$ cat src/rtl/bht_pkg.sv
// Shared types and defaults for the branch history table.
// Optional statistics counters are compiled in with the BHT_STATS_EN macro.
package bht_pkg;

    // 2-bit saturating counter encoding stored per entry
    typedef enum logic [1:0] {
        SNT = 2'b00,
        WNT = 2'b01,
        WT  = 2'b10,
        ST  = 2'b11
    } bht_ctr_t;

    // Sweep controller states
    typedef enum logic {
        IDLE  = 1'b0,
        SWEEP = 1'b1
    } bht_state_t;

    // Default geometry of the table
    localparam int unsigned BHT_DEF_XLEN    = 32;
    localparam int unsigned BHT_DEF_ENTRIES = 16;
    localparam int unsigned BHT_DEF_TAG_W   = BHT_DEF_XLEN - $clog2(BHT_DEF_ENTRIES) - 2;

    // Prediction returned whenever a lookup misses
    localparam bht_ctr_t BHT_INIT_STATE = WNT;

    // Entry layout for the default geometry; the top declares the same
    // fields sized from its own parameters
    typedef struct packed {
        logic                     valid;
        logic [BHT_DEF_TAG_W-1:0] tag;
        bht_ctr_t                 ctr;
        logic [BHT_DEF_XLEN-1:0]  tgt;
    } bht_entry_t;

endpackage

$ cat src/rtl/bht_sweep_fsm.sv
// Clear-sweep controller: on a clear pulse in IDLE it walks every table
// index once, one entry per cycle, then returns to IDLE.
// Used inside branch_history_table (stats macro BHT_STATS_EN has no effect here).
module bht_sweep_fsm
    import bht_pkg::*;
#(
    parameter int unsigned ENTRIES = 16,
    parameter int unsigned IDX_W   = $clog2(ENTRIES)
) (
    input  logic             clk_i,
    input  logic             rst_ni,
    input  logic             clear_i,
    output bht_state_t       state_o,
    output logic             busy_o,
    output logic             clr_en_o,
    output logic [IDX_W-1:0] clr_idx_o
);

    localparam logic [IDX_W-1:0] LAST_IDX = IDX_W'(ENTRIES - 1);

    bht_state_t       state_q;
    bht_state_t       state_d;
    logic [IDX_W-1:0] sweepCnt_q;
    logic [IDX_W-1:0] sweepCnt_d;

    // State and sweep counter registers, cleared asynchronously
    always_ff @(posedge clk_i or negedge rst_ni) begin
        if (!rst_ni) begin
            state_q    <= IDLE;
            sweepCnt_q <= '0;
        end else begin
            state_q    <= state_d;
            sweepCnt_q <= sweepCnt_d;
        end
    end

    // Next-state logic; clear is only honoured from IDLE so a sweep never restarts
    always_comb begin
        state_d    = state_q;
        sweepCnt_d = sweepCnt_q;
        clr_en_o   = 1'b0;
        clr_idx_o  = sweepCnt_q;
        busy_o     = 1'b0;
        unique case (state_q)
            IDLE: begin
                if (clear_i) begin
                    state_d    = SWEEP;
                    sweepCnt_d = '0;
                end
            end
            SWEEP: begin
                busy_o     = 1'b1;
                clr_en_o   = 1'b1;
                sweepCnt_d = sweepCnt_q + 1'b1;
                if (sweepCnt_q == LAST_IDX) begin
                    state_d    = IDLE;
                    sweepCnt_d = '0;
                end
            end
            default: begin
                state_d    = IDLE;
                sweepCnt_d = '0;
            end
        endcase
    end

    assign state_o = state_q;

endmodule

$ cat src/rtl/branch_history_table.sv
// Direct-mapped branch history table with a one-entry write buffer that is
// bypassed to the lookup port, and a clear sweep that invalidates every entry.
// Define BHT_STATS_EN to add saturating hit/miss/update counters.
module branch_history_table
    import bht_pkg::*;
#(
    parameter int unsigned ENTRIES    = 16,
    parameter int unsigned XLEN       = 32,
    parameter bht_ctr_t    INIT_STATE = BHT_INIT_STATE
) (
    input  logic            clk,
    input  logic            rst,
    input  logic [XLEN-1:0] pc1,
    input  logic            fetch_en,
    output logic            read,
    output logic [1:0]      prediction,
    output logic [XLEN-1:0] target,
    input  logic            write,
    input  logic [XLEN-1:0] upd_pc,
    input  logic [1:0]      updated_logic,
    input  logic [XLEN-1:0] upd_target,
    input  logic            clear,
    output logic            busy
`ifdef BHT_STATS_EN
    ,
    output logic [15:0]     hit_cnt,
    output logic [15:0]     miss_cnt,
    output logic [15:0]     upd_cnt
`endif
);

    localparam int unsigned IDX_W = $clog2(ENTRIES);
    localparam int unsigned TAG_W = XLEN - IDX_W - 2;

    typedef struct packed {
        logic [TAG_W-1:0] tag;
        bht_ctr_t         ctr;
        logic [XLEN-1:0]  tgt;
    } entry_t;

    logic [IDX_W-1:0] lkIdx;
    logic [TAG_W-1:0] lkTag;
    logic [IDX_W-1:0] upIdx;
    logic [TAG_W-1:0] upTag;

    bht_state_t       state;
    logic             clrEn;
    logic [IDX_W-1:0] clrIdx;
    logic             sweepBusy;

    logic             clearStart;
    logic             writeAccept;
    logic             commit;

    logic [ENTRIES-1:0] valid_q;
    entry_t             table_q [ENTRIES];

    logic             wbValid_q;
    logic             wbValid_d;
    logic [IDX_W-1:0] wbIdx_q;
    logic [TAG_W-1:0] wbTag_q;
    bht_ctr_t         wbCtr_q;
    logic [XLEN-1:0]  wbTgt_q;

    entry_t           arrEntry;
    logic             arrHit;
    logic             wbHit;

    logic             unused_pcLowBits;

    assign lkIdx = pc1[IDX_W+1:2];
    assign lkTag = pc1[XLEN-1:IDX_W+2];
    assign upIdx = upd_pc[IDX_W+1:2];
    assign upTag = upd_pc[XLEN-1:IDX_W+2];

    bht_sweep_fsm #(
        .ENTRIES (ENTRIES),
        .IDX_W   (IDX_W)
    ) u_sweep (
        .clk_i     (clk),
        .rst_ni    (rst),
        .clear_i   (clear),
        .state_o   (state),
        .busy_o    (sweepBusy),
        .clr_en_o  (clrEn),
        .clr_idx_o (clrIdx)
    );

    assign busy = sweepBusy;

    // A clear in IDLE beats a simultaneous write and drops whatever is buffered
    assign clearStart  = clear && (state == IDLE);
    assign writeAccept = write && (state == IDLE) && !clear;
    assign commit      = wbValid_q && !clearStart;
    assign wbValid_d   = writeAccept;

    // Valid bits and buffer-valid flag are the only state that needs reset
    always_ff @(posedge clk or negedge rst) begin
        if (!rst) begin
            valid_q   <= '0;
            wbValid_q <= 1'b0;
        end else begin
            wbValid_q <= wbValid_d;
            if (clrEn) begin
                valid_q[clrIdx] <= 1'b0;
            end else if (commit) begin
                valid_q[wbIdx_q] <= 1'b1;
            end
        end
    end

    // Capture an accepted update into the write buffer
    always_ff @(posedge clk) begin
        if (writeAccept) begin
            wbIdx_q <= upIdx;
            wbTag_q <= upTag;
            wbCtr_q <= bht_ctr_t'(updated_logic);
            wbTgt_q <= upd_target;
        end
    end

    // Retire the buffered update into the array, replacing any older tag
    always_ff @(posedge clk) begin
        if (commit) begin
            table_q[wbIdx_q] <= '{tag: wbTag_q, ctr: wbCtr_q, tgt: wbTgt_q};
        end
    end

    // Zero-latency lookup; a full tag match in the buffer takes priority over the array
    always_comb begin
        arrEntry   = table_q[lkIdx];
        arrHit     = valid_q[lkIdx] && (arrEntry.tag == lkTag);
        wbHit      = wbValid_q && (wbIdx_q == lkIdx) && (wbTag_q == lkTag);
        read       = 1'b0;
        prediction = INIT_STATE;
        target     = '0;
        if (state == IDLE) begin
            if (wbHit) begin
                read       = 1'b1;
                prediction = wbCtr_q;
                target     = wbTgt_q;
            end else if (arrHit) begin
                read       = 1'b1;
                prediction = arrEntry.ctr;
                target     = arrEntry.tgt;
            end
        end
    end

`ifdef BHT_STATS_EN
    logic [15:0] hitCnt_q;
    logic [15:0] missCnt_q;
    logic [15:0] updCnt_q;

    // Saturating lookup and update statistics
    always_ff @(posedge clk or negedge rst) begin
        if (!rst) begin
            hitCnt_q  <= '0;
            missCnt_q <= '0;
            updCnt_q  <= '0;
        end else begin
            if (fetch_en && read && (hitCnt_q != 16'hFFFF)) begin
                hitCnt_q <= hitCnt_q + 16'd1;
            end
            if (fetch_en && !read && (missCnt_q != 16'hFFFF)) begin
                missCnt_q <= missCnt_q + 16'd1;
            end
            if (writeAccept && (updCnt_q != 16'hFFFF)) begin
                updCnt_q <= updCnt_q + 16'd1;
            end
        end
    end

    assign hit_cnt  = hitCnt_q;
    assign miss_cnt = missCnt_q;
    assign upd_cnt  = updCnt_q;

    assign unused_pcLowBits = ^{pc1[1:0], upd_pc[1:0]};
`else
    assign unused_pcLowBits = ^{pc1[1:0], upd_pc[1:0], fetch_en};
`endif

endmodule

$ cat config.mk
export PLATFORM = asap7
export DESIGN_NAME = branch_history_table
export DESIGN_NICKNAME = d
export VERILOG_FILES = /design/src/rtl/bht_pkg.sv /design/src/rtl/bht_sweep_fsm.sv /design/src/rtl/branch_history_table.sv
export SDC_FILE = /design/constraint.sdc
export NUM_CORES = 1
export LEC_CHECK = 0
export BUFFER_PORTS_ARGS = -buffer_cell BUFx2_ASAP7_75t_R
export CORE_MARGIN = 3
export CORE_UTILIZATION = 54
export CORNER = TC
export DETAILED_ROUTE_END_ITERATION = 7
export PLACE_DENSITY = 0.73
export SLEW_MARGIN = 10
export SYNTH_ARGS = -nofsm -noshare
export SYNTH_HDL_FRONTEND = slang
export SYNTH_SLANG_ARGS = --single-unit
$ cat constraint.sdc
# times in ps, capacitances in fF
create_clock -name clk -period 800 [get_ports clk]
set_input_delay 200 -clock clk [delete_from_list [all_inputs] [get_ports clk]]
set_output_delay 200 -clock clk [all_outputs]
set_load 2 [all_outputs]
Word-level counts from Yosys, hierarchy flattened. Memory sizes are Yosys's and may differ from the RTL's. Index checks and enable logic that the tools add are counted.

Latch bits: 0. Bits in writable memories: 960. Bits of input ports: 103. Bits in registers: 86. Output and inout bits: 36. Memories kept: 1. ROM bits: 0. Word-level logic and storage cells: 62.

Add/sub/neg operators: 1. Div/mod/pow operators: 0. Shift-type cells: 0. Muxes and demuxes: 26. Order comparisons: 5. $mul: 0. Reductions and logical operators: 12. Eq/ne operators: 5. Bitwise gates (word level): 4.

Memory list: table_q (depth 16, bits a word 60, read ports 1, clocked after Yosys merged registers in 0, write ports 1, RTL line branch_history_table.sv:56) `entry_t table_q [ENTRIES];`.

Operators with widths (number): $mux 32 (3); $eq 26x26->1 (2); $mux 16 (2); $and 16x16->16 (1); $not 16->16 (1); $or 16x16->16 (1); $lt 4x5->1 const B (3); $mux 1 (11); $logic_and 1x1->1 (9); $demux 1 s4 (2); $ge 4x1->1 const B (2); $mux 4 (2); $pmux 4 s2 (1); $mux 2 (3); $add 4x1->4 const B (1); $bmux 1 s4 (1); $eq 4x4->1 (1); $eq 4x4->1 const B (1); $logic_not 1->1 (2); $ne 2x2->1 const B (1); $pmux 1 s2 (1); $reduce_bool 2->1 (1); $not 1->1 (1).

Longest topological paths before layout. Gate-level depths: netlist of run 1.

Depth after elaboration: 7. Gate-level depth with buffers: 13. Gate-level depth less buffers: 9.

Cells and area by module. From an unflattened synthesis of run 1, not the netlist that was laid out.

Cell total of the unflattened synthesis: 5701. Area, all modules: 729.073 um2.

Modules (own cells, without submodules): branch_history_table (sequential area each 305.043 um2, area an instance 725.268 um2, cells each 5673, instances 1); bht_sweep_fsm (sequential area each 1.895 um2, area an instance 3.805 um2, cells each 28, instances 1).

Worst setup path after synthesis of run 1. OpenSTA, ideal clock, no wires.

Path kind: input to output. Start: in pc1[2]. End: out target[23]. Required time: 600.0 ps. Arrival: 555.4 ps. Path slack: 44.6 ps. Stages on the path: 11. Path through: BUFx12f BUFx2 OA211x2 OA33x2 AND2x2 XNOR2x2 AND5x1 AND5x1 AND4x2 BUFx6f AO32x2.

Word-level cells in the longest chain between the ends: 6. Elaborated cells between the ends (all ways): 11.

Ends and longest elaborated chain: start: declaration (RTL line branch_history_table.sv:13) `input logic [XLEN-1:0] pc1,`; $mem_v2 16x60 / $bmux 1 s4 (equally long branches); $eq 26x26->1 / $mux 1 (equally long branches) (RTL line branch_history_table.sv:132) `arrHit = valid_q[lkIdx] && (arrEntry.tag == lkTag);`; $logic_and 1x1->1 (RTL line branch_history_table.sv:132); $mux 32 (RTL line branch_history_table.sv:142) `end else if (arrHit) begin`; $mux 32 (*) (RTL line branch_history_table.sv:138) `if (wbHit) begin`; $mux 32 (*) (RTL line branch_history_table.sv:137) `if (state == IDLE) begin`; end: declaration (RTL line branch_history_table.sv:17) `output logic [XLEN-1:0] target,`.

Mark *: on every way between the ends. The rest lies on a longest branch, timed or not. The select of a mux whose other input is x is not followed.

Worst setup path in the final report of run 1.
Start: in pc1[2]. End: out target[20].

Same word-level chain as after synthesis.

==> results of run 1 <==
[critical path: stages]
cell	delay [ps]
BUFx12f	19
BUFx12f	24
BUFx6f	24
BUFx10	32
OA211x2	95
OR3x1	30
OA211x2	36
AO21x1	26
AO32x2	39
BUFx2	24
[cell families (layout without fill, tap and decap cells)]
family / after synthesis / after routing / share of synthesized area, %
buffers and inverters: 1037 / 910 / 8.884
other: 1 / 22 / 0.005983
AOI/OAI and AO/OA: 2130 / 2130 / 30.71
xor gates and xnor gates: 31 / 31 / 0.6800
and+or+nand+nor: 1473 / 1473 / 17.74
DFF: 1046 / 1046 / 41.98
[flip-flops by register name, summed over array words and instances, names as in the netlist]
name	flops
table_q	960
u_sweep.clr_idx_o	4
u_sweep.state_o	1
valid_q	16
wbCtr_q	2
wbIdx_q	4
wbTag_q	26
wbTgt_q	32
wbValid_q	1
[final cells by class]
cell class,count,area share (%)
Clock inverter,17,0.2435
Tap cell,338,1.296
Inverter,454,2.644
Sequential cell,1046,40.37
Clock buffer,85,3.001
Multi-Input combinational cell,3634,47.26
Tie cell,22,0.1266
Timing Repair Buffer,354,5.060
[final timing paths]
check / slack (ps) / endpoint / start
min reg2reg: 52 / table_q[1][47] / table_q[1][47]
min: 52 / table_q[1][47] / table_q[1][47]
max in group asynchronous: 663 / valid_q[11] / rst
max: -74 / target[20] / pc1[2]
min in group asynchronous: 97 / valid_q[3] / rst
max reg2reg: 243 / table_q[0][16] / u_sweep.state_o
[per-layer routing]
metal	vias to the layer above	wire length, um	global-route usage (%)
M4	255	2678	3.091
M2	29324	6507	27.48
M7	-	6	0
M1	19121	-	-
M6	2	18	0
M3	3925	8889	23.45
M5	12	392	1.750
[Yosys cell counts (all sizes together) (4+ instances only)]
master        n
OR4          16
XNOR2        24
XOR2          7
AND2         75
AO21        601
OAI21        22
AO221         6
OAI22         8
AO33          5
OR3         114
AND4          4
AOI21       394
OR2          17
AO32         42
OA211       382
AOI211        5
AO22         21
AO211         4
AND3        405
OA33         12
NAND2       686
AOI22         4
BUF         583
DFFHQN     1024
OA21        622
DFFASRHQN    22
INV         454
NOR2        146
[stage by stage]
stage	TNS, ps	utilization, %
floorplan	0	-
global placement	-1469	54.41
detailed placement	-1392	54.41
CTS	-702.4	56.65
global route	-1226	56.81
finish	-1241	56.81
[what timing repair did]
item | 4_1_cts | 5_1_grt
resized for setup | 84 | 15
setup endpoints to repair | 35 | 35
cloned | 8 | 0
setup buffers | 8 | 10
pin swaps | 19 | 12
[power by group through the flow]
stage,sequential (mW),clock [mW],combinational (mW)
floorplan,2.28,0,1.27
global route,2.36,1.21,1.39
finish,2.34,1.17,1.34
global placement,2.40,0,1.30
detailed placement,2.40,0,1.31
CTS,2.35,1.17,1.32
==> summary.txt, run 1 <==
Outcome
  • Status: complete, but fails checks
  • Violations in the final reports: slew limit, setup timing

Timing
  • Final hold violations: 0
  • Min Tclk post-route: between 800 and 900 ps
  • Peak Freq: around 1100 MHz
  • Setup Skew: 13.71 ps
  • Final Cycle Share: 109.3%
  • Slew at the pin closest to its max-slew limit: 386.8 ps
  • WHS: 52.25 ps
  • RSZ-0062 raised after global routing: yes
  • Slew Viols, Final: between 60 and 70
  • Final worst setup slack: -74.27 ps
  • Final setup violating endpoints: 35
  • Slew headroom: -20.87%

Place
  • IO Port Bufs: 133
  • Gpl congestion: 0.5851
  • Detailed Place HPWL: 10770 um
  • Cell Area, Placed: 728.3 sq um
  • # placed instances: 5822
  • Pre-CTS WS: -46.75 ps

Pwr
  • Comb power frac: around 28%
  • Maximum vdd drop: 0.003364 V
  • Power per cell area: 6374 mW/mm^2
  • Clock share of power: 24.1%
  • Internal power: ~3.3 mW
  • Pleak: 746.0 nW
  • Net Sw Frac: 32.48%
  • Final Power: 4.846 mW
  • Net Switching: 1.574 mW
  • Seq pwr share: 48.4%

Detailed routing
  • Remaining antenna violation count: 0
  • Routed len/inst: slightly above 3 um
  • DRC: 0
  • Initial DRT Pass Iterations: 4
  • Iteration-0 DRC Markers: approximately 1400
  • Drt via density: 8.847
  • Via count: 52639
  • Routed WL: roughly 18000 um

Die
  • Die ar.: 0.001831 sq mm
  • Row cnt: between 100 and 150
  • Die X-Extent: 42.80 um
  • Starting density of the core: 54.62%
  • Number of top-level pins: 139
  • Die height: 42.80 um
  • Core Footprint: around 0.0013 sq mm

Global routing
  • GRT Util Overall: 11.52%
  • Overflow after GRT: 0
  • Vias in the first global route: 44861
  • Largest net degree at the start of global routing: ~140
  • First-pass GRT wire length: 26880 um

Synthesis
  • Mapped Area: roughly 730 sq um
  • Seq cells post-synth: 1046
  • Top FF cell, synth: DFFHQNx1
  • Yosys top cell by area: DFFHQNx1
  • Post-synthesis sequential area ratio: roughly two fifths
  • Syn Area/Cell: 0.1279 sq um
  • Syn Inst Count: around 5700
  • Post-synth top area share: 40.84%
  • Yosys warnings: 1
  • Async set or reset register ratio after synthesis: under 10%
  • Synth top area cells: DFFHQNx1 (41%), OA21x2 (8.7%), NAND2x1 (8.2%)
  • Unique masters post-synth: 42

Final layout
  • Register area: 306.9 sq um
  • Commonest non-fill, non-tap cells in the layout: DFFHQNx1 (1024), NAND2x1 (685), OA21x2 (622), AO21x1 (601), INVx1 (450)
  • Multi-input logic area: approximately 360 sq um
  • Area Overhead vs Synth: 4.000%
  • Share of layout cells above drive strength 1: about 29%
  • Commonest non-fill, non-tap cell in the layout: DFFHQNx1
  • Final #Nets: 5671
  • Filler cells: 6718
  • Fin cells: 5950
  • Final Cell Area: 760.3 sq um
  • Diodes inserted: 0

Clock tree
  • Clock Pin Slew Worst Setup and Hold Paths: 17 ps
  • Root Buffer: BUFx8
  • Longest Clk Path Bufs: 3
  • CTS buffer count: 56
  • Clk sinks: 1046
  • Clock Latency Late Sink: roughly 110 ps
  • Post-CTS Hold Fix Bufs: 0
  • H-tree levels: 2
  • CTS tree: built

Worst setup path
  • Setup crit end kind: output port
  • Critical Path RT: 600 ps
  • Worst R2R Path Depth: 5
  • Worst EP arrival: 674 ps
  • Startpoint Class: primary input
  • Critical path class: primary input to output port
  • Critical Path Fanout Max: 115

Hold path
  • Hold WC Path Type: flip-flop to flip-flop
  • WHS Path Cells: 1

Run
  • Max cap viols: 0
(Power assumes the default switching activity.)
==> run 2, diff against run 1 <==
- SYNTH_HIERARCHICAL: not set -> 1
- SYNTH_MINIMUM_KEEP_SIZE: not set -> 0
==> summary.txt, run 2 <==
Outcome
  • Status: complete, but fails checks
  • Violations in the final reports: setup timing

Final layout
  • Filler cells: 6924
  • Area Overhead vs Synth: 4.254%
  • Commonest non-fill, non-tap cell in the layout: DFFHQNx1
  • Final #Nets: between 5000 and 6000
  • Number of flip-flops in the largest register: 960
  • Share of layout cells above drive strength 1: a little under a third
  • Diodes inserted: 0
  • Fin cells: 5955
  • Top reg by flops: table_q
  • Regs by FF count: table_q: 960 flops, wbTgt_q: 32 flops, wbTag_q: 26 flops
  • Commonest non-fill, non-tap cells in the layout: DFFHQNx1 (1024), NAND2x1 (968), OA21x2 (688), INVx1 (414), OA211x2 (354)

Timing
  • Final setup violating endpoints: 35
  • Slew at the pin closest to its max-slew limit: about 280 ps
  • Final worst setup slack: -30.17 ps
  • Setup Skew: 12.84 ps
  • WHS: 52.12 ps
  • Peak Freq: 1205 MHz
  • Min Tclk post-route: between 800 and 900 ps
  • Final hold violations: 0
  • RSZ-0062 raised after global routing: yes
  • Final Cycle Share: 103.8%
  • Slew Viols, Final: 0
  • Slew headroom: around an eighth

Worst setup path
  • Critical Path, Cell by Cell: BUFx12f > BUFx16f > NAND2x1 > OA33x2 > AND3x1 > OA22x2 > AND5x2 > AND4x1 > AND4x2 > BUFx12f > BUFx12f > AO32x1 > BUFx3
  • R2R Setup Slk: between 150 and 200 ps
  • Buf/Inv on CP: 5
  • Critical Path Fanout Max: 24
  • Top cell by count, worst path: BUFx12f
  • FF-to-FF End: table_q[10][28]
  • Worst EP arrival: 630 ps
  • RR Startpoint: u_sweep/state_o
  • Critical Path RT: around 600 ps
  • Crit path max-delay family: simple AND/OR/NAND/NOR gates
  • Worst R2R Path Depth: 7
  • Startpoint Class: primary input
  • Critical path class: primary input to output port
  • Setup crit end kind: output port
  • Max stage delay cell, worst path: AND5x2
  • Max incr delay on CP: 42 ps

Synthesis
  • Async set or reset register ratio after synthesis: 2.103%
  • Yosys top cell by area: DFFHQNx1
  • Xor/xnor share of the synthesized area: 0.5299%
  • Count leader, synth: DFFHQNx1
  • Mapped Area: 729.1 sq um
  • Post-synth top area share: 40.96%
  • Post-synthesis compound-gate area fraction: 27.85%
  • Syn Inst Count: 5701
  • Synthesized-area fraction occupied by adder cells: 0%
  • Simple logic cell fraction of the synthesized area: about a fifth
  • Synth top area cells: DFFHQNx1 (41%), NAND2x1 (12%), OA21x2 (9.6%)
  • Syn Area/Cell: 0.1279 sq um
  • Top FF cell, synth: DFFHQNx1
  • Yosys warnings: 33
  • Post-synthesis sequential area ratio: 42.10%
  • Unique masters post-synth: 41
  • Seq cells post-synth: 1046
  • Largest family of logic cells by synthesized area: compound AO/OA/AOI/OAI gates
  • Commonest cells post-synth: DFFHQNx1 (1024), NAND2x1 (971), OA21x2 (688), BUFx2 (552), INVx1 (417)

Run
  • Max cap viols: 0

Pwr
  • Final Power: between 5 and 6 mW
  • Net Switching: 1.810 mW
  • Comb power frac: 30.2%
  • Internal power: about 4.0 mW
  • Net Sw Frac: 31.39%
  • Maximum vdd drop: 0.003348 V
  • Power per cell area: 7587 mW/mm^2
  • Pleak: ~740 nW
  • Clock share of power: 19.3%
  • Seq pwr share: 50.4%

Detailed routing
  • Initial DRT Pass Iterations: 5
  • Routed WL: 17690 um
  • DRC: 0
  • Via count: a little over 50000
  • Remaining antenna violation count: 0
  • Drt via density: 8.566
  • Iteration-0 DRC Markers: between 1000 and 1500
  • Routed len/inst: 2.971 um

Place
  • # placed instances: 5834
  • Gpl congestion: between 0.5 and 0.6
  • Detailed Place HPWL: 10400 um
  • IO Port Bufs: 133

Clock tree
  • Post-CTS Hold Fix Bufs: 0
  • Clock Latency Late Sink: between 100 and 150 ps
  • CTS buffer count: 56
  • Clk sinks: about 1000
  • H-tree levels: 2
  • CTS tree: built
  • Longest Clk Path Bufs: 3
  • Root Buffer: BUFx8
  • Clock Pin Slew Worst Setup and Hold Paths: 19 ps

Global routing
  • Vias in the first global route: 43747
  • GRT Util Overall: 11.21%
  • First-pass GRT wire length: 25850 um
  • Overflow after GRT: 0
  • Largest net degree at the start of global routing: 132

Hold path
  • Worst hold endpoint: table_q[13][56]
  • Hold WC Path Type: flip-flop to flip-flop
  • Hold path start: table_q[13][56]
  • WHS Path Cells: 1

Die
  • Core Footprint: 0.001338 sq mm
  • Starting density of the core: about 54%
  • Number of top-level pins: 139
  • Die height: 42.74 um
  • Row cnt: between 100 and 150
  • Die X-Extent: 42.74 um
  • Die ar.: between 0.0015 and 0.002 sq mm
run 2: worst max path at each step:
stage          slack, ps    from  cells after the start         end
3_5_place_dp         -40  pc1[2]                     14  target[31]
2_1_floorplan         51  pc1[4]                     12  target[23]
6_report             -30  pc1[3]                     13  target[27]
5_1_grt              -35  pc1[2]                     15  target[27]
4_1_cts              -16  pc1[2]                     15  target[17]
3_3_place_gp         -40  pc1[2]                     14  target[31]
run 2: through the flow:
stage	setup slack, ps	utilization [%]	TNS (ps)	area [sq um]
6_report	-30.17	56.79	-693.4	760.1
4_1_cts	-15.65	56.74	-257.5	759.5
3_3_place_gp	-39.93	54.57	-1119	730.4
5_1_grt	-34.89	56.79	-869.7	760.1
3_5_place_dp	-39.84	54.57	-1116	730.4
2_1_floorplan	51.06	-	0	729.9
run 2: cell families (layout without fill, tap and decap cells):
kind of cell | Yosys count | after routing
and+or+nand+nor | 1746 | 1746
other | 2 | 22
DFF | 1046 | 1046
buffers and inverters | 998 | 894
AOI/OAI and AO/OA | 1885 | 1885
xor gates and xnor gates | 24 | 24
run 2: layout make-up:
type                            instances  area [sq um]  area share, %
Tie cell                               22        0.9623         0.1266
Clock buffer                           83         20.97          2.758
Inverter                              418         18.55          2.440
Multi-Input combinational cell       3655         361.0          47.49
Sequential cell                      1046         306.9          40.38
Clock inverter                         19         2.202         0.2896
Timing Repair Buffer                  374         39.64          5.216
Tap cell                              338         9.856          1.297
run 2: worst reg2reg max path, delay by kind of cell, from the launching register on:
kind / cells / stage delay, ps
flops: 1 / 74
buf+inv: 3 / 195
compound gates: 2 / 122
simple gates: 2 / 219
run 2: power groups by stage:
stage	Clock, mW	Combinational, mW	Sequential (mW)
2_1_floorplan	0	1.67	2.84
3_3_place_gp	0	1.70	2.97
3_5_place_dp	0	1.71	2.97
4_1_cts	1.12	1.73	2.91
5_1_grt	1.16	1.82	2.94
6_report	1.11	1.74	2.91
run 2: routing by layer:
| metal | global-route usage [%] | wire length, um | up-vias |
|---|---|---|---|
| M5 | 1.622 | 400 | 6 |
| M7 | 0 | 0 | - |
| M2 | 27.54 | 6524 | 28421 |
| M1 | - | - | 18874 |
| M6 | 0 | 0 | 2 |
| M3 | 22.83 | 8469 | 3428 |
| M4 | 2.300 | 2299 | 281 |
run 2: timing repair:
item                                    CTS  global route
gates resized for setup                  89             3
hold endpoints to repair                  0             0
setup buffers                             8             0
endpoints found under the setup margin   35            35
pin swaps                                24             2
gates cloned                              9             1
==> run 3, diff against run 2 <==
- CTS_BUF_LIST: not set -> BUFx16f_ASAP7_75t_R
==> summary.txt, run 3 (synthesized netlist as in run 2, its figures left out) <==
Die
  • Starting density of the core: 54.47%
  • Die X-Extent: 42.74 um
  • Core Footprint: around 0.0013 sq mm
  • Die ar.: 0.001827 sq mm
  • Number of top-level pins: 139
  • Row cnt: about 140
  • Die height: 42.74 um

Worst setup path
  • Max stage delay cell, worst path: BUFx16f
  • R2R Setup Slk: ~170 ps
  • FF-to-FF End: table_q[10][28]
  • Critical Path RT: around 600 ps
  • Worst R2R Path Depth: 7
  • Critical path origin: pc1[3]
  • Critical path class: primary input to output port
  • Critical Path Fanout Max: 24
  • Max incr delay on CP: 42 ps
  • Worst EP arrival: 635 ps
  • Startpoint Class: primary input
  • RR Startpoint: u_sweep/state_o
  • Setup crit end kind: output port
  • Top cell by count, worst path: BUFx12f
  • Critical Path, Cell by Cell: BUFx12f > BUFx16f > NAND2x1 > OA33x2 > AND3x1 > OA22x2 > AND5x2 > AND4x1 > AND4x2 > BUFx12f > BUFx12f > AO32x1 > BUFx3

Detailed routing
  • Initial DRT Pass Iterations: 5
  • Routed len/inst: slightly below 3 um
  • Routed length on M3: 8485 um
  • M2 wire length: 6537 um
  • Routed WL: 17710 um
  • Drt via density: 8.558
  • Remaining antenna violation count: 0
  • Iteration-0 DRC Markers: 1007
  • Routed wl M4: 2277 um
  • DRC: 0
  • Via count: 50961

Timing
  • Final worst setup slack: -35.32 ps
  • Min Tclk post-route: 835.3 ps
  • Final setup violating endpoints: 35
  • Final hold violations: 0
  • Slew Viols, Final: 0
  • Slew at the pin closest to its max-slew limit: 279.6 ps
  • RSZ-0062 raised after global routing: yes
  • Final Cycle Share: 104.4%
  • Slew headroom: 12.61%
  • Setup Skew: 12.56 ps
  • Peak Freq: 1197 MHz
  • WHS: 51.99 ps

Place
  • Gpl congestion: 0.5952
  • # placed instances: between 5000 and 6000
  • Pre-CTS WS: -39.84 ps
  • Cell Area, Placed: between 700 and 800 sq um
  • IO Port Bufs: around 130
  • Detailed Place HPWL: 10400 um

Clock tree
  • Root Buffer: BUFx16f
  • Clock Latency Late Sink: 93 ps
  • Clk sinks: 1046
  • Longest Clk Path Bufs: 3
  • H-tree levels: 2
  • CTS tree: built
  • CTS buffer count: 56
  • Clock Pin Slew Worst Setup and Hold Paths: approximately 17 ps

Outcome
  • Status: complete, but fails checks
  • Violations in the final reports: setup timing

Hold path
  • Hold path start: table_q[15][40]
  • Hold WC Path Type: flip-flop to flip-flop
  • WHS Path Cells: 1
  • Worst hold endpoint: table_q[15][40]

Global routing
  • Largest net degree at the start of global routing: around 130
  • Global Route M4 Usage: 2.323%
  • M2 usage: 27.52%
  • Vias in the first global route: 43797
  • Overflow after GRT: 0
  • GRT Util Overall: 11.22%
  • M3 Use GR: 22.85%
  • First-pass GRT wire length: roughly 26000 um
  • Gr busiest metal: M2

Final layout
  • Diodes inserted: 0
  • Number of flip-flops in the largest register: 960
  • Share of layout cells above drive strength 1: 31.49%
  • Filler cells: 6930
  • Area Overhead vs Synth: 4.070%
  • Final #Nets: approximately 5700
  • Final Cell Area: 758.7 sq um
  • Regs by FF count: table_q: 960 flops, wbTgt_q: 32 flops, wbTag_q: 26 flops
  • Fin cells: 5955
  • Commonest non-fill, non-tap cell in the layout: DFFHQNx1
  • Top reg by flops: table_q
  • Commonest non-fill, non-tap cells in the layout: DFFHQNx1 (1024), NAND2x1 (968), OA21x2 (688), INVx1 (426), OA211x2 (354)

Pwr
  • Power per cell area: around 7500 mW/mm^2
  • Maximum vdd drop: 0.003342 V
  • Pleak: ~740 nW
  • Final Power: 5.725 mW

Run
  • Max cap viols: 0
==> run 3: how the worst max path moves through the flow <==
stage / cells past startpoint / to
3_3_place_gp: 14 / target[31]
2_1_floorplan: 12 / target[23]
3_5_place_dp: 14 / target[31]
6_report: 13 / target[27]
5_1_grt: 15 / target[27]
4_1_cts: 15 / target[17]
==> run 3: what timing repair did <==
| item | CTS | global route |
|---|---|---|
| hold buffers | 0 | 0 |
| pin swaps | 24 | 2 |
| setup buffers | 8 | 0 |
| gates cloned | 9 | 1 |
| hold endpoints to repair | 0 | 0 |
| gates resized for setup | 89 | 3 |
| endpoints found under the setup margin | 35 | 35 |
==> run 3: power by group <==
group / internal (mW) / total [mW] / switching, mW
sequential: 2.51 / 2.91 / 0.396
clock: 0.510 / 1.07 / 0.560
combinational: 0.885 / 1.74 / 0.859
total: 3.91 / 5.73 / 1.81
==> run 3: stage by stage <==
| stage | TNS, ps | utilization [%] |
|---|---|---|
| 2_1_floorplan | 0 | - |
| 3_3_place_gp | -1119 | 54.57 |
| 3_5_place_dp | -1116 | 54.57 |
| 4_1_cts | -257.5 | 56.64 |
| 5_1_grt | -869.6 | 56.69 |
| 6_report | -847.6 | 56.69 |
==> run 3: critical path: cells and delay by family <==
kind | cells | cell delay (ps)
and+or+nand+nor | 5 | 166
AOI/OAI and AO/OA | 3 | 97
buffers and inverters | 5 | 127
==> run 3: layout make-up <==
type	instances	area (sq um)	area share, %
Clock inverter	45	3.543	0.4669
Timing Repair Buffer	374	39.64	5.225
Tie cell	22	0.9623	0.1268
Multi-Input combinational cell	3655	361.0	47.58
Tap cell	338	9.856	1.299
Inverter	418	18.55	2.444
Clock buffer	57	18.28	2.410
Sequential cell	1046	306.9	40.45
==> run 3: layer usage <==
metal	share of wire (%)	vias to the layer above
M1	-	18874
M2	37	28389
M3	48	3401
M4	13	291
M5	2.3	6
M6	0	0
M7	0	-
